--- config.mk ---
export PLATFORM = ihp-sg13g2
export DESIGN_NAME = ram_port_arbiter
export DESIGN_NICKNAME = d
export VERILOG_FILES = /design/src/rtl/ram_arb_pkg.sv /design/src/rtl/ram_port_arbiter_arb2.sv /design/src/rtl/ram_port_arbiter.sv
export SDC_FILE = /design/constraint.sdc
export NUM_CORES = 1
export LEC_CHECK = 0
export BUFFER_PORTS_ARGS = -buffer_cell sg13g2_buf_4
export CAP_MARGIN = 20
export CORE_MARGIN = 20
export CORE_UTILIZATION = 32
export DETAILED_ROUTE_END_ITERATION = 7
export HOLD_SLACK_MARGIN = 0.08
export PLACE_DENSITY_LB_ADDON = 0.1
export SYNTH_ARGS = -nofsm -noshare
export SYNTH_HDL_FRONTEND = slang
export SYNTH_SLANG_ARGS = --single-unit
--- constraint.sdc ---
create_clock -name clk -period 1.1 [get_ports clk]
set_clock_uncertainty 0.1 [all_clocks]
set_input_delay 0.22 -clock clk [delete_from_list [all_inputs] [get_ports clk]]
set_output_delay 0.22 -clock clk [all_outputs]
set_load 0.01 [all_outputs]
--- src/rtl/ram_arb_pkg.sv ---
// Shared types and constants for the data-RAM port arbiter.
// Requester identity plus RAM data/lane geometry.
package ram_arb_pkg;

    typedef enum logic {
        REQ_CPU = 1'b0,
        REQ_DMA = 1'b1
    } req_id_t;

    localparam int unsigned RAM_DATAWIDTH = 16;
    localparam int unsigned RAM_LANES     = 2;

    // A request with any byte lane enabled targets the write port.
    function automatic logic is_write(input logic [RAM_LANES-1:0] we);
        return |we;
    endfunction

endpackage

--- src/rtl/ram_port_arbiter_arb2.sv ---
// Two-way priority arbiter (hi wins) with an optional starvation counter for lo.
// Starvation forcing is built only when RAM_ARB_FAIRNESS_EN is defined.
module arb2 #(
    parameter int unsigned MAXWAIT = 3
) (
    input  logic clk,
    input  logic reset,
    input  logic req_hi,
    input  logic req_lo,
    output logic gnt_hi,
    output logic gnt_lo
);

`ifdef RAM_ARB_FAIRNESS_EN
    localparam int unsigned WAITW = (MAXWAIT > 0) ? $clog2(MAXWAIT + 1) : 1;

    logic [WAITW-1:0] wait_q, wait_d;
    logic             force_lo;

    assign force_lo = (wait_q == WAITW'(MAXWAIT));

    // NOTE: every always_comb output gets a default first so no latch is inferred.
    always_comb begin
        gnt_hi = 1'b0;
        gnt_lo = 1'b0;
        if (!reset) begin
            if (req_lo && (!req_hi || force_lo)) begin
                gnt_lo = 1'b1;
            end else begin
                gnt_hi = req_hi;
            end
        end
    end

    always_comb begin
        wait_d = wait_q;
        if (gnt_lo) begin
            wait_d = '0;
        end else if (req_lo && !force_lo) begin
            wait_d = wait_q + 1'b1;
        end
    end

    // NOTE: sequential state uses non-blocking assignments only.
    always_ff @(posedge clk) begin
        if (reset) begin
            wait_q <= '0;
        end else begin
            wait_q <= wait_d;
        end
    end
`else
    logic unused_cfg;

    assign gnt_hi     = !reset && req_hi;
    assign gnt_lo     = !reset && req_lo && !req_hi;
    assign unused_cfg = clk ^ (MAXWAIT == 0);
`endif

endmodule

--- src/rtl/ram_port_arbiter.sv ---
// Arbitrates the CPU (primary) and DMA (secondary) onto the data RAM's read and write ports.
// Define RAM_ARB_FAIRNESS_EN to build the MAXWAIT anti-starvation counters.
module ram_port_arbiter
    import ram_arb_pkg::*;
#(
    parameter int unsigned ADDRBITS = 10,
    parameter int unsigned MAXWAIT  = 3
) (
    input  logic                     clk,
    input  logic                     reset,

    input  logic                     cpu_req,
    input  logic [RAM_LANES-1:0]     cpu_we,
    input  logic [15:0]              cpu_addr,
    input  logic [RAM_DATAWIDTH-1:0] cpu_wdata,
    output logic                     cpu_gnt,
    output logic                     cpu_rvalid,
    output logic [RAM_DATAWIDTH-1:0] cpu_rdata,

    input  logic                     dma_req,
    input  logic [RAM_LANES-1:0]     dma_we,
    input  logic [15:0]              dma_addr,
    input  logic [RAM_DATAWIDTH-1:0] dma_wdata,
    output logic                     dma_gnt,
    output logic                     dma_rvalid,
    output logic [RAM_DATAWIDTH-1:0] dma_rdata,

    output logic [15:0]              dread_addr,
    input  logic [RAM_DATAWIDTH-1:0] dread_data,
    output logic [15:0]              dwrite_addr,
    output logic [RAM_DATAWIDTH-1:0] dwrite_data,
    output logic [RAM_LANES-1:0]     dwrite_en
);

    logic    cpu_rd_req, cpu_wr_req, dma_rd_req, dma_wr_req;
    logic    cpu_rd_gnt, cpu_wr_gnt, dma_rd_gnt, dma_wr_gnt;
    req_id_t owner_q, owner_d;
    logic    valid_q, valid_d;
    logic    rd_live;
    logic    unused_cfg;

    assign cpu_rd_req = cpu_req && !is_write(cpu_we);
    assign cpu_wr_req = cpu_req &&  is_write(cpu_we);
    assign dma_rd_req = dma_req && !is_write(dma_we);
    assign dma_wr_req = dma_req &&  is_write(dma_we);

    arb2 #(.MAXWAIT(MAXWAIT)) u_rd_arb (
        .clk    (clk),
        .reset  (reset),
        .req_hi (cpu_rd_req),
        .req_lo (dma_rd_req),
        .gnt_hi (cpu_rd_gnt),
        .gnt_lo (dma_rd_gnt)
    );

    arb2 #(.MAXWAIT(MAXWAIT)) u_wr_arb (
        .clk    (clk),
        .reset  (reset),
        .req_hi (cpu_wr_req),
        .req_lo (dma_wr_req),
        .gnt_hi (cpu_wr_gnt),
        .gnt_lo (dma_wr_gnt)
    );

    assign cpu_gnt = cpu_rd_gnt | cpu_wr_gnt;
    assign dma_gnt = dma_rd_gnt | dma_wr_gnt;

    // Idle ports present the CPU's fields so the RAM pins stay quiet and predictable.
    always_comb begin
        dwrite_en   = '0;
        dwrite_addr = cpu_addr;
        dwrite_data = cpu_wdata;
        if (dma_wr_gnt) begin
            dwrite_en   = dma_we;
            dwrite_addr = dma_addr;
            dwrite_data = dma_wdata;
        end else if (cpu_wr_gnt) begin
            dwrite_en   = cpu_we;
        end
    end

    assign dread_addr = dma_rd_gnt ? dma_addr : cpu_addr;

    always_comb begin
        owner_d = owner_q;
        if (dma_rd_gnt) begin
            owner_d = REQ_DMA;
        end else if (cpu_rd_gnt) begin
            owner_d = REQ_CPU;
        end
    end

    assign valid_d = cpu_rd_gnt | dma_rd_gnt;

    always_ff @(posedge clk) begin
        if (reset) begin
            owner_q <= REQ_CPU;
            valid_q <= 1'b0;
        end else begin
            owner_q <= owner_d;
            valid_q <= valid_d;
        end
    end

    // Reset arriving while a read is in flight must squash its return immediately.
    assign rd_live    = valid_q && !reset;
    assign cpu_rvalid = rd_live && (owner_q == REQ_CPU);
    assign dma_rvalid = rd_live && (owner_q == REQ_DMA);
    assign cpu_rdata  = rd_live ? dread_data : '0;
    assign dma_rdata  = rd_live ? dread_data : '0;

    assign unused_cfg = (ADDRBITS == 0);

endmodule

--- ihp-sg13g2_excerpts/config.mk ---
# Excerpt of ihp-sg13g2/config.mk
# A value set with ?= is a default, which the design's own settings replace.
export DONT_USE_CELLS += \
sg13g2_lgcp_1 \
sg13g2_sighold \
sg13g2_slgcp_1 \
sg13g2_dfrbp_2
export CORE_MARGIN ?= 17.5
export PLACE_DENSITY ?= 0.65
export MIN_ROUTING_LAYER    ?= Metal2
export MAX_ROUTING_LAYER    ?= Metal5
--- ihp-sg13g2_excerpts/tech.lef ---
# Excerpt of ihp-sg13g2/lef/sg13g2_tech.lef
LAYER Metal1
  TYPE ROUTING ;
  DIRECTION HORIZONTAL ;
  PITCH 0.42 ;
  WIDTH 0.16 ;
END Metal1
LAYER Metal2
  TYPE ROUTING ;
  DIRECTION VERTICAL ;
  PITCH 0.48 ;
  WIDTH 0.20 ;
END Metal2
LAYER Metal3
  TYPE ROUTING ;
  DIRECTION HORIZONTAL ;
  PITCH 0.42 ;
  WIDTH 0.20 ;
END Metal3
LAYER Metal4
  TYPE ROUTING ;
  DIRECTION VERTICAL ;
  PITCH 0.48 ;
  WIDTH 0.20 ;
END Metal4
LAYER Metal5
  TYPE ROUTING ;
  DIRECTION HORIZONTAL ;
  PITCH 0.42 ;
  WIDTH 0.20 ;
END Metal5
# Excerpt of ihp-sg13g2/lef/sg13g2_stdcell.lef
SITE CoreSite
  CLASS CORE ;
  SIZE 0.48 BY 3.78 ;
END CoreSite
--- ihp-sg13g2_excerpts/setRC.tcl ---
# Excerpt of ihp-sg13g2/setRC.tcl
# Resistance in kohm and capacitance in pF, per um of wire. Final timing uses extracted values instead.
set_layer_rc -layer Metal2 -resistance 2.53519E-03 -capacitance 1.69121E-04
set_layer_rc -layer Metal3 -resistance 1.54329E-03 -capacitance 1.82832E-04
set_layer_rc -layer Metal4 -resistance 6.31424E-04 -capacitance 1.66454E-04
set_layer_rc -layer Metal5 -resistance 6.84051E-04 -capacitance 8.57431E-05
set_wire_rc -signal -resistance 2.07259E-03 -capacitance 1.73072E-04
set_wire_rc -clock -resistance 2.48603E-03 -capacitance 1.44812E-04
--- ihp-sg13g2_excerpts/cells.lib ---
/* Parts of the Liberty data used for synthesis and timing (excerpt, values as in the source). It
   holds, for a selection of cell families, the type with the most instances after synthesis of the
   first run. Some cells of the worst setup path after synthesis of the first run are included.
   Delay tables are given for some arcs of that path. Where several tables fit an arc's edges, the
   slowest sets its delay; tables that set no delay on this path are left out. Other cells,
   attributes and tables are omitted. */
/* ihp-sg13g2/lib/sg13g2_stdcell_typ_1p20V_25C.lib */
library (sg13g2_stdcell_typ_1p20V_25C) {
  delay_model : table_lookup;
  capacitive_load_unit (1,pf);
  leakage_power_unit : "1pW";
  time_unit : "1ns";
  voltage_unit : "1V";
  input_threshold_pct_fall : 50;
  input_threshold_pct_rise : 50;
  nom_temperature : 25;
  nom_voltage : 1.2;
  output_threshold_pct_fall : 50;
  output_threshold_pct_rise : 50;
  slew_lower_threshold_pct_fall : 20;
  slew_lower_threshold_pct_rise : 20;
  slew_upper_threshold_pct_fall : 80;
  slew_upper_threshold_pct_rise : 80;
  operating_conditions (sg13g2_stdcell_typ_1p20V_25C) {
    process : 1;
    temperature : 25;
    voltage : 1.2;
  }
  lu_table_template (TIMING_DELAY_7x7ds1) {
    variable_1 : input_net_transition;
    variable_2 : total_output_net_capacitance;
  }
  cell (sg13g2_and2_1) {
    area : 9.072;
    cell_leakage_power : 137.61;
    pin (X) {
      direction : "output";
      function : "(A*B)";
      max_capacitance : 0.3;
    }
    pin (A) {
      direction : "input";
      capacitance : 0.00254256;
    }
    pin (B) {
      direction : "input";
      capacitance : 0.00253612;
    }
  }
  cell (sg13g2_buf_1) {
    area : 7.2576;
    cell_leakage_power : 110.317;
    pin (X) {
      direction : "output";
      function : "A";
      max_capacitance : 0.3;
    }
    pin (A) {
      direction : "input";
      capacitance : 0.00226339;
    }
  }
  cell (sg13g2_buf_16) {
    area : 45.36;
    pin (X) {
      direction : "output";
      function : "A";
      max_capacitance : 4.8;
      timing () {
        related_pin : "A";
        timing_sense : positive_unate;
        timing_type : combinational;
        cell_fall (TIMING_DELAY_7x7ds1) {
          index_1 ("0.0186, 0.0966, 0.174, 0.3294, 0.6408, 1.263, 2.5074");
          index_2 ("0.001, 0.3744, 0.624, 1.0368, 1.728, 2.88, 4.8");
          values ( \
            "0.0631229, 0.12956, 0.165312, 0.223308, 0.320019, 0.480939, 0.749005", \
            "0.100157, 0.167888, 0.203552, 0.261638, 0.358405, 0.519348, 0.78702", \
            "0.124746, 0.194519, 0.230303, 0.288416, 0.385101, 0.546034, 0.813954", \
            "0.160312, 0.234926, 0.270804, 0.328902, 0.425571, 0.586231, 0.854067", \
            "0.208986, 0.292811, 0.329244, 0.386726, 0.482565, 0.643289, 0.910704", \
            "0.26891, 0.367907, 0.406347, 0.464199, 0.560185, 0.719694, 0.985989", \
            "0.346639, 0.465055, 0.50836, 0.569306, 0.66554, 0.826143, 1.0922" \
          );
        }
      }
    }
    pin (A) {
      direction : "input";
      capacitance : 0.0170499;
    }
  }
  cell (sg13g2_dfrbpq_1) {
    area : 48.9888;
    cell_leakage_power : 510.516;
    pin (Q) {
      direction : "output";
      function : "IQ";
      max_capacitance : 0.3;
    }
    pin (CLK) {
      direction : "input";
      capacitance : 0.00276968;
    }
    pin (D) {
      direction : "input";
      capacitance : 0.00141962;
    }
    pin (RESET_B) {
      direction : "input";
      capacitance : 0.00508666;
    }
    ff (IQ,IQN) {
      clear : "RESET_B'";
      clocked_on : "CLK";
      next_state : "D";
    }
  }
  cell (sg13g2_inv_1) {
    area : 5.4432;
    cell_leakage_power : 63.0032;
    pin (Y) {
      direction : "output";
      function : "!(A)";
      max_capacitance : 0.3;
    }
    pin (A) {
      direction : "input";
      capacitance : 0.00286745;
    }
  }
  cell (sg13g2_mux2_1) {
    area : 18.144;
    cell_leakage_power : 246.339;
    pin (X) {
      direction : "output";
      function : "(!S*A0)+(S*A1)";
      max_capacitance : 0.3;
      timing () {
        related_pin : "S";
        timing_sense : negative_unate;
        timing_type : combinational;
        when : "(A0 * !A1)";
        cell_rise (TIMING_DELAY_7x7ds1) {
          index_1 ("0.0186, 0.0966, 0.174, 0.3294, 0.6408, 1.263, 2.5074");
          index_2 ("0.001, 0.0234, 0.039, 0.0648, 0.108, 0.18, 0.3");
          values ( \
            "0.115562, 0.184804, 0.228487, 0.300162, 0.420002, 0.619189, 0.950864", \
            "0.148863, 0.218209, 0.261906, 0.333675, 0.453421, 0.652689, 0.984593", \
            "0.169573, 0.238893, 0.282511, 0.354227, 0.473924, 0.673092, 1.00505", \
            "0.198968, 0.268352, 0.312032, 0.383808, 0.503451, 0.702602, 1.03451", \
            "0.239616, 0.309238, 0.352924, 0.424786, 0.544443, 0.743686, 1.07545", \
            "0.291374, 0.361519, 0.405289, 0.477068, 0.596893, 0.796155, 1.12786", \
            "0.354329, 0.426147, 0.46997, 0.541779, 0.661602, 0.861093, 1.19323" \
          );
        }
      }
    }
    pin (A0) {
      direction : "input";
      capacitance : 0.00278055;
    }
    pin (A1) {
      direction : "input";
      capacitance : 0.00288461;
    }
    pin (S) {
      direction : "input";
      capacitance : 0.00505031;
    }
  }
  cell (sg13g2_nor2b_2) {
    area : 12.7008;
    pin (Y) {
      direction : "output";
      function : "!(A+!B_N)";
      max_capacitance : 0.6;
      timing () {
        related_pin : "B_N";
        timing_sense : positive_unate;
        timing_type : combinational;
        cell_rise (TIMING_DELAY_7x7ds1) {
          index_1 ("0.0186, 0.0966, 0.174, 0.3294, 0.6408, 1.263, 2.5074");
          index_2 ("0.001, 0.0468, 0.078, 0.1296, 0.216, 0.36, 0.6");
          values ( \
            "0.0785573, 0.213982, 0.30378, 0.452294, 0.700361, 1.11411, 1.80351", \
            "0.116584, 0.252127, 0.34221, 0.490906, 0.739416, 1.15316, 1.84362", \
            "0.14183, 0.278166, 0.368214, 0.51686, 0.765546, 1.17908, 1.86885", \
            "0.178896, 0.316831, 0.406917, 0.555457, 0.803968, 1.21797, 1.90772", \
            "0.230183, 0.372619, 0.462722, 0.611102, 0.859727, 1.27363, 1.96328", \
            "0.299348, 0.451771, 0.541562, 0.690273, 0.938432, 1.35275, 2.04218", \
            "0.39223, 0.563752, 0.653312, 0.801278, 1.05065, 1.46385, 2.15312" \
          );
        }
      }
    }
    pin (A) {
      direction : "input";
      capacitance : 0.00567165;
    }
    pin (B_N) {
      direction : "input";
      capacitance : 0.00268047;
    }
  }
}
The excerpt's cells in the synthesized netlist of the first run

Cells by type:

| cell             | count | area of all instances (µm²) |
|---|---|---|
| mux2_1           | 45    | 816.5 |
| and2_1           | 18    | 163.3 |
| buf_1            | 17    | 123.4 |
| buf_16           | 4     | 181.4 |
| inv_1            | 3     | 16.3 |
| dfrbpq_1         | 2     | 98.0 |
| nor2b_2          | 2     | 25.4 |
| other types (13) | 20    | 261.2 |
| total            | 111   | 1685.5 |

Cell delays on the worst setup path before layout of the first run

OpenSTA, ideal clock, no wires.

Path kind: input to output
Arrival at the input port: 0.2200 ns

Arc by arc:

| cell     | timing arc | edge in and out | slew at the input (ns) | load (pF) | cell delay (ns) | output arrival (ns) |
|---|---|---|---|---|---|---|
| nor2b_2  | B_N -> Y   | rise -> rise    | 0.0000                 | 0.0082    | 0.0908          | 0.3108 |
| and2_2   | A -> X     | rise -> rise    | 0.0524                 | 0.0120    | 0.1166          | 0.4275 |
| nand2b_2 | B -> Y     | rise -> fall    | 0.0438                 | 0.0084    | 0.0518          | 0.4793 |
| buf_8    | A -> X     | fall -> fall    | 0.0423                 | 0.0653    | 0.0971          | 0.5764 |
| buf_16   | A -> X     | fall -> fall    | 0.0403                 | 0.0500    | 0.0822          | 0.6586 |
| mux2_1   | S -> X     | fall -> rise    | 0.0260                 | 0.0100    | 0.1465          | 0.8051 |

Data arrival time: 0.8051 ns
Required time: 0.7800 ns
Setup slack: -0.0251 ns

==> results of run 1 <==
## per-stage QoR
step	setup WS, ns	hold WS [ns]	instances	util, %	area (µm²)
3_5_place_dp	-0.2140	0.2164	292	84.89	4159
3_3_place_gp	-0.1875	0.2053	292	84.89	4159
2_1_floorplan	-0.02513	0.1758	112	-	1693
## kinds of logic after synthesis
kind of cell / share of synthesized area, %
AOI/OAI and AO/OA: 3.225
buffers and inverters: 21.85
DFF: 5.813
muxes: 51.99
other: 0.4306
and+or+nand+nor: 16.69
==> metrics.cfg, run 1 <==
[synth]
syn-instance-count=111
synth_ff_type=dfrbpq_1
syn_area_per_cell_um2=15.19
synthDominantCellAreaShare_pct=48.44
synth.area.top_cells=mux2_1, buf_16, and2_1, buf_1, dfrbpq_1
synth_top_cells_by_count=mux2_1, and2_1, buf_1, buf_16
synth.most_common_cell=mux2_1
seq_area_frac_synth_pct=5.813
yosys_register_bits=2
synth.largest_area_cell=mux2_1
mappedNetlistArea_mm2=0.001686
synth_warnings=1
synth.distinct_cells=20

[clocking]
cts_made_buffers=3
h-tree-depth=1
ctsHoldBuffers=0
clk_path_buf_depth=2
cts_setup_buffers=12
cts.sinks=2
cts-root-buf=buf_4
cts.repair.resized=77

[floorplanning]
num_io_pins=174
fp.dieW_um=112.6
start_util_pct=34.41
rows=18
die_h_um=112.6

[outcome]
status=stopped before the end
toolErrorMsg=[ERROR DPL-0033] detailed placement checks failed during check placement.
failed_stage=4_1_cts

[placement]
gp_congestion=0.6263
post-dp-hpwl_mm=8.218
io_buffers=173

==> run 2, diff against run 1 <==
CORE_AREA = 20 20 111 114   (was unset)
CORE_MARGIN = unset   (was 20)
CORE_UTILIZATION = unset   (was 32)
DIE_AREA = 0 0 131 134   (was unset)
HOLD_SLACK_MARGIN = unset   (was 0.08)
PLACE_DENSITY_LB_ADDON = 0.15   (was 0.1)
==> run 2 against run 1 <==
Net effect:
- the flow now finishes, with violations (negative setup slack)
- synthesized area stayed put
- synthesized cell count stayed put
==> metrics.cfg, run 2 <==
[outcome]
status=complete, but fails checks
violations=negative setup slack

[floorplanning]
rows=24
nWellTaps=0
die-area_mm2=0.01755
start_util_pct=20.48
fp.dieW_um=131
num_io_pins=174
core_mm2=0.008230
die_h_um=134

[worst_setup_path]
startpoint_type=input port
cpPeakStageDelay_ns=0.08
slowest_stage=nor2_2
worst-path-buf-inv=12
path_cells=buf_16 -> buf_1 -> nor2_2 -> nand2_2 -> buf_1 -> buf_1 -> buf_1 -> buf_1 -> buf_2 -> buf_1 -> buf_1 -> buf_1 -> buf_1 -> buf_1 -> o21ai_1
path_class=input port to flip-flop
end_kind=flip-flop
worst_ep_arrival_time_ns=1.23
crit_family=buffers and inverters
crit_top_cell=buf_1
path_max_fanout=3
worstPathRequired_ns=1.03

[clocking]
cts_made_buffers=3
cts.sinks=2
h-tree-depth=1
clk_path_buf_depth=2
ctsHoldBuffers=0
clk_pin_slew_ns=0.02
clk_latency_ns=0.15
cts-root-buf=buf_4
cts_tree=built

[timing]
fin_crit_sh_pct=118.5
rsz0062_at_grt=yes
hold_viol_final=0
slew_violations=0
setup_violations=55
drv_fanout=0
layout_min_cycle_time_ns=1.304
hold_ws_ns=0.1840
fmax_mhz=767.0
setup_ws_ns=-0.2037
tightest_slew_ns=0.1098
slew-limit-headroom_pct=95.62

[global_routing]
grt_antenna_before_repair=0
grt_pass1_vias=1577
grt_overflow=0
grt_pass1_wl_mm=12.91
grt_util_all_layers_pct=6.993
grt_max_degree=9

[layout]
drive_above_1_share_pct=72.22
final_common_cell=buf_4
instances_no_fill=306
syn2layout_area_growth_pct=184.7
nNetsFinal=396
final_core_util_pct=58.31
fillers=433
reg_top3=owner_q x1, valid_q x1
diodes=0
final_cell_mix=buf_4, buf_8, mux2_1

[synth]
synth_warnings=1
synth_top_cells_by_count=mux2_1, and2_1, buf_1, buf_16
seq_area_frac_synth_pct=5.813
synth.most_common_cell=mux2_1
synthDominantCellAreaShare_pct=48.44
mappedNetlistArea_mm2=0.001686
syn_area_per_cell_um2=15.19
synth_ff_type=dfrbpq_1
synth.distinct_cells=20
synth.area.top_cells=mux2_1, buf_16, and2_1, buf_1, dfrbpq_1
yosys_register_bits=2
syn-instance-count=111
synth.largest_area_cell=mux2_1

[detailed_routing]
drtIter0Drc=42
final_antenna_net_count=0
wl_per_cell_um=31.11
totalWireLength_mm=9.520
drc=0
firstDrtPassIters=4
vias_per_cell=4.569
vias=1398

[placement]
post-dp-hpwl_mm=8.149
io_buffers=173
gp_congestion=0.6247
dp_slack_ns=-0.2473
placed_cells=286

[hold_path]
hold_path.class=input port to flip-flop

[power_and_ir_drop]
ir_drop_uv=1817
p_per_area_mw_per_mm2=181.0
leakage_nw=289.1

[flow_run]
maxCapViolations=0

==> run 2: cell counts after synthesis <==
Identical to the previous run, type by type.
==> run 2: what timing repair did <==
item                       in CTS  in global routing
pin swaps                      12                 11
setup buffers                  19                  0
gates resized for setup        42                 36
cloned                          0                  0
setup endpoints to repair      83                 88
==> run 2: worst paths after layout <==
| check | startpoint | to | slack [ns] | cells past startpoint |
|---|---|---|---|---|
| worst max-delay path | cpu_we[0] | valid_q | -0.20 | 15 |
| worst min-delay path | reset | owner_q | 0.18 | 3 |
| worst max register to register | owner_q | owner_q | 0.52 | 2 |
| worst min register to register | owner_q | owner_q | 0.22 | 2 |
==> run 2: per-stage QoR <==
step	setup TNS, ns	total power, mW	cell area [µm²]
global route	-12.66	0.9109	4799
detailed placement	-10.47	0.6656	4082
CTS	-9.274	0.8444	4560
floorplan	-0.8728	0.2983	1693
finish	-8.530	0.8688	4799
global placement	-10.31	0.6618	4082
==> run 2: layer usage <==
metal | routed length (µm) | vias up | share of wire [%] | GRT usage [%]
Metal1 | - | 761 | - | -
Metal2 | 4720 | 625 | 50 | 15.90
Metal3 | 4708 | 12 | 49 | 12.34
Metal4 | 90 | 0 | 0.95 | 0.1923
Metal5 | 0 | - | 0 | 0
==> run 2: where the power goes <==
part           total [mW]  internal (mW)  switching, mW
sequential          0.103          0.102       0.000477
clock               0.127         0.0986         0.0285
combinational       0.639          0.447          0.192
total               0.869          0.647          0.221
==> run 2: final cells by class <==
cell class	count	area [µm²]	area share [%]
Timing Repair Buffer	214	3375	70.32
Multi-Input combinational cell	82	1252	26.09
Sequential cell	2	97.98	2.042
Clock buffer	3	43.55	0.9074
Inverter	3	16.33	0.3403
Tie cell	2	14.52	0.3025
==> run 2: kinds of logic (layout without fill, tap and decap cells) <==
logic type	after synthesis	after routing	share of synthesized area, %
AO/OA/AOI/OAI	5	5	3.225
buffers and inverters	26	220	21.85
flip-flops	2	2	5.813
multiplexers	48	48	51.99
other	1	2	0.4306
AND/OR/NAND/NOR	29	29	16.69
==> run 2: worst register-to-register path: cells and delay by family, from the launching register on <==
| kind | cells | stage delay [ns] |
|---|---|---|
| AO/OA/AOI/OAI | 1 | 0.11 |
| buffers and inverters | 1 | 0.05 |
| flip-flops | 1 | 0.18 |
Note: power is estimated with default switching activity, not from simulation.
==> run 3, diff against run 2 <==
CTS_BUF_LIST = sg13g2_buf_4 sg13g2_buf_8   (was unset)
clock period = 1.64 ns   (was 1.1 ns; I/O delays follow)
==> run 3 against run 2 <==
Net effect:
- the flow now finishes without violations
- utilization fell by 9.9 points
- register-to-register slack improved by 0.52 ns
- via count fell by 11%
- sequential power fell by 33%
- setup slack improved by 0.27 ns
- cell area fell by 17%
==> metrics.cfg, run 3 (synthesized netlist as in run 2, its figures left out) <==
[worst_setup_path]
r2r_start=owner_q
crit_top_cell=buf_4
r2r-end=owner_q
r2r_slack_ns=1.04
worstPathRequired_ns=1.21
cpPeakStageDelay_ns=0.17
path_class=input port to output port
path_max_fanout=6
end_kind=output port
slowest_stage=mux2_1
worst_ep_arrival_time_ns=1.14
startpoint_type=input port
path_cells=buf_4 -> nor2b_2 -> and2_2 -> nand2b_2 -> buf_1 -> mux2_1 -> buf_4
worstRegToRegCells=2

[power_and_ir_drop]
p_clk_share_pct=16.3
leakage_nw=313.1
intPower_mw=0.3841
p_sw_share_pct=25.61
ir_drop_uv=1069
p_total_mw=0.5167
p_comb_share_pct=70.4
p_per_area_mw_per_mm2=129.7
switchingPower_mw=0.1323
p_seq_share_pct=13.3

[layout]
nNetsFinal=365
reg_top3=owner_q x1, valid_q x1
syn2layout_area_growth_pct=136.4
final_common_cell=buf_4
diodes=0
fillers=495
final_cell_mix=buf_4, mux2_1, and2_1
final_core_util_pct=48.41
fin_area_mm2=0.003984
drive_above_1_share_pct=69.82

[clocking]
cts.repair.resized=0
clk_path_buf_depth=2
cts_made_buffers=3
cts_setup_buffers=0
ctsHoldBuffers=0
clk_pin_slew_ns=0.02
clk_latency_ns=0.15
cts_tree=built
cts-root-buf=buf_4
h-tree-depth=1
cts.sinks=2

[global_routing]
grt_pass1_vias=1474
grt_util_all_layers_pct=6.615
grt_overflow=0
grt_max_degree=9
grt_pass1_wl_mm=12.24
grt_antenna_before_repair=0

[placement]
dp_slack_ns=0.05316
placed_cell_area_mm2=0.003941
io_buffers=173
gp_congestion=0.6317
post-dp-hpwl_mm=8.117

[detailed_routing]
final_antenna_net_count=0
totalWireLength_mm=8.536
wl_per_cell_um=31.04
drc=0
vias=1240
vias_per_cell=4.509
firstDrtPassIters=4
drtIter0Drc=32

[outcome]
status=finished, final reports clean

[floorplanning]
num_io_pins=174
nWellTaps=0
start_util_pct=20.48
die_h_um=134
rows=24
die-area_mm2=0.01755
core_mm2=0.008230
fp.dieW_um=131

[hold_path]
hold_start=owner_q
hold_path.class=flip-flop to flip-flop
min_path_cells=2
hold_end=owner_q

[flow_run]
maxCapViolations=0

[timing]
setup_ws_ns=0.06759
slew_violations=0
hold_viol_final=0
fmax_mhz=636.0
drv_fanout=0
slew-limit-headroom_pct=94.29
tightest_slew_ns=0.1431
setup_violations=0
fin_tns_setup_ns=0
rsz0062_at_grt=no
layout_min_cycle_time_ns=1.572
fin_crit_sh_pct=95.88

-- run 3: changes by cell type in the layout (fill, tap and decap cells not counted), sizes merged --
cell / change
buf: -31
-- run 3: worst max path at each step --
stage                        from        endpoint  depth (start not counted)
after detailed placement  dma_req   dread_addr[2]                          7
after global placement    dma_req   dread_addr[2]                          7
final                     dma_req  dwrite_data[8]                          7
after global routing      dma_req  dwrite_data[6]                          7
after floorplan           dma_req  dwrite_addr[0]                          6
after CTS                 dma_req   dread_addr[2]                          7
-- run 3: area by class of cell --
type	count	area, µm²	share of cell area, %
repair buffers	183	2600	65.26
multi-input cells	82	1212	30.42
flip-flops and latches	2	97.98	2.459
clock buffers	3	43.55	1.093
tie cells	2	14.52	0.3643
inverters	3	16.33	0.4098
-- run 3: critical path, delay by kind of cell --
kind / cells / cell delay, ns
simple gates: 3 / 0.32
buf+inv: 3 / 0.32
mux: 1 / 0.17
-- run 3: routing by layer --
| layer | GRT usage (%) | vias to the layer above | wire length (µm) |
|---|---|---|---|
| Metal5 | 0 | - | 0 |
| Metal4 | 0 | 0 | 14 |
| Metal3 | 12.86 | 2 | 4746 |
| Metal2 | 13.60 | 543 | 3775 |
| Metal1 | - | 695 | - |
-- run 3: power by group through the flow --
stage | sequential, mW | combinational [mW] | clock, mW
2_1_floorplan | 0.0692 | 0.131 | 0
3_3_place_gp | 0.0692 | 0.367 | 0
3_5_place_dp | 0.0693 | 0.368 | 0
4_1_cts | 0.0688 | 0.369 | 0.0866
5_1_grt | 0.0690 | 0.388 | 0.0920
6_report | 0.0688 | 0.364 | 0.0843
-- run 3: through the flow --
| stage | hold slack (ns) | instances |
|---|---|---|
| finish | 0.2253 | 275 |
| global route | 0.2400 | 275 |
| CTS | 0.2349 | 275 |
| detailed placement | 0.2285 | 272 |
| global placement | 0.2165 | 272 |
| floorplan | 0.1847 | 112 |
==> run 4, diff against run 3 <==
clock period = 1.9 ns   (was 1.64 ns; I/O delays follow)
==> run 4 against run 3 <==
Net effect:
- routed wire length increased by 0.28%
- register-to-register slack better by 0.29 ns
- sequential share of layout area hardly changed
- flip-flop and latch count unchanged
- clock-buffer cell count unchanged
- largest power group unchanged
==> metrics.cfg, run 4 (synthesized netlist as in run 2, its figures left out) <==
[clocking]
cts_setup_buffers=0
ctsHoldBuffers=0
cts.repair.resized=0
cts_made_buffers=3
cts-root-buf=buf_4
clk_path_buf_depth=2
cts_tree=built
clk_pin_slew_ns=0.02
clk_latency_ns=0.15
cts.sinks=2
h-tree-depth=1

[layout]
reg_top3=owner_q x1, valid_q x1
final_common_cell=buf_4
syn2layout_area_growth_pct=135.8
diodes=0
nNetsFinal=365
final_cell_mix=buf_4, mux2_1, and2_1
drive_above_1_share_pct=69.09
fillers=494

[floorplanning]
die-area_mm2=0.01755
nWellTaps=0
num_io_pins=174
start_util_pct=20.48
rows=24
die_h_um=134
fp.dieW_um=131
core_mm2=0.008230

[global_routing]
grt_pass1_wl_mm=11.97
grt.metal3_usage_pct=12.34
use_metal4_pct=0
grt_antenna_before_repair=0
grt_use_metal2_pct=13.76
grt_overflow=0
grt_pass1_vias=1427
grt_max_degree=9
grt_util_all_layers_pct=6.499
grt_busiest_layer=Metal2

[detailed_routing]
drtIter0Drc=29
drc=0
wl_metal4_um=0
final_antenna_net_count=0
wl_per_cell_um=31.13
firstDrtPassIters=3
wl_metal3_mm=4.674
vias_per_cell=4.469
totalWireLength_mm=8.560
drt-metal2-wl_mm=3.886
vias=1229

[timing]
layout_min_cycle_time_ns=1.718
hold_viol_final=0
hold_ws_ns=0.2114
rsz0062_at_grt=no
fmax_mhz=582.2
tightest_slew_ns=0.1446
fin_crit_sh_pct=90.40
setup_violations=0
drv_fanout=0
slew_violations=0
fin_tns_setup_ns=0
slew-limit-headroom_pct=94.23

[worst_setup_path]
startpoint_type=input port
worst_ep_arrival_time_ns=1.24
path_cells=buf_4 -> nor2b_2 -> and2_2 -> nand2b_2 -> buf_2 -> mux2_1 -> buf_4
path_max_fanout=8
cpPeakStageDelay_ns=0.18
crit_top_cell=buf_4
worstPathRequired_ns=1.42
slowest_stage=buf_2
end_kind=output port
path_class=input port to output port

[placement]
gp_congestion=0.6371
io_buffers=173
post-dp-hpwl_mm=8.102

[power_and_ir_drop]
intPower_mw=0.3309
ir_drop_uv=617.5
p_seq_share_pct=13.3
switchingPower_mw=0.1143
p_clk_share_pct=16.3
p_sw_share_pct=25.66
leakage_nw=314.8
p_per_area_mw_per_mm2=112.1
p_comb_share_pct=70.4

[hold_path]
hold_path.class=flip-flop to flip-flop

[flow_run]
maxCapViolations=0

[outcome]
status=finished, final reports clean

## run 4: worst max-delay path, delay by kind of cell
family / cells / cell delay (ns)
buf+inv: 3 / 0.34
mux: 1 / 0.16
simple gates: 3 / 0.36
## run 4: routing by layer
layer	share of wire (%)	vias to the layer above
Metal1	-	693
Metal5	0	-
Metal3	55	0
Metal2	45	536
Metal4	0	0
## run 4: final timing paths
check                           startpoint             end  slack (ns)  cells after the start
worst max-delay path               dma_req  dwrite_addr[1]        0.18                      7
worst min-delay path               owner_q         owner_q        0.21                      2
worst max register to register     owner_q         owner_q        1.33                      2
worst min register to register     owner_q         owner_q        0.21                      2
## run 4: power by group through the flow
stage | clock, mW | combinational, mW | sequential [mW]
after CTS | 0.0743 | 0.317 | 0.0594
final | 0.0727 | 0.313 | 0.0594
after floorplan | 0 | 0.113 | 0.0597
after global routing | 0.0774 | 0.333 | 0.0595
after global placement | 0 | 0.316 | 0.0597
after detailed placement | 0 | 0.316 | 0.0598
## run 4: layout make-up
type                            count  area (µm²)  share of cell area, %
Clock buffer                        3       43.55                  1.095
Inverter                            3       16.33                 0.4108
Multi-Input combinational cell     82        1212                  30.49
Sequential cell                     2       97.98                  2.465
Tie cell                            2       14.52                 0.3651
Timing Repair Buffer              183        2591                  65.18
## run 4: metrics by stage
step	worst slack [ns]	cell area (µm²)	power, mW	util, %	std cells
floorplan	0.4549	1693	0.1727	-	112
detailed placement	0.1675	3932	0.3759	47.77	272
global placement	0.1752	3932	0.3755	47.77	272
global route	0.1038	3975	0.4694	48.30	275
CTS	0.1656	3975	0.4510	48.30	275
finish	0.1823	3975	0.4455	48.30	275
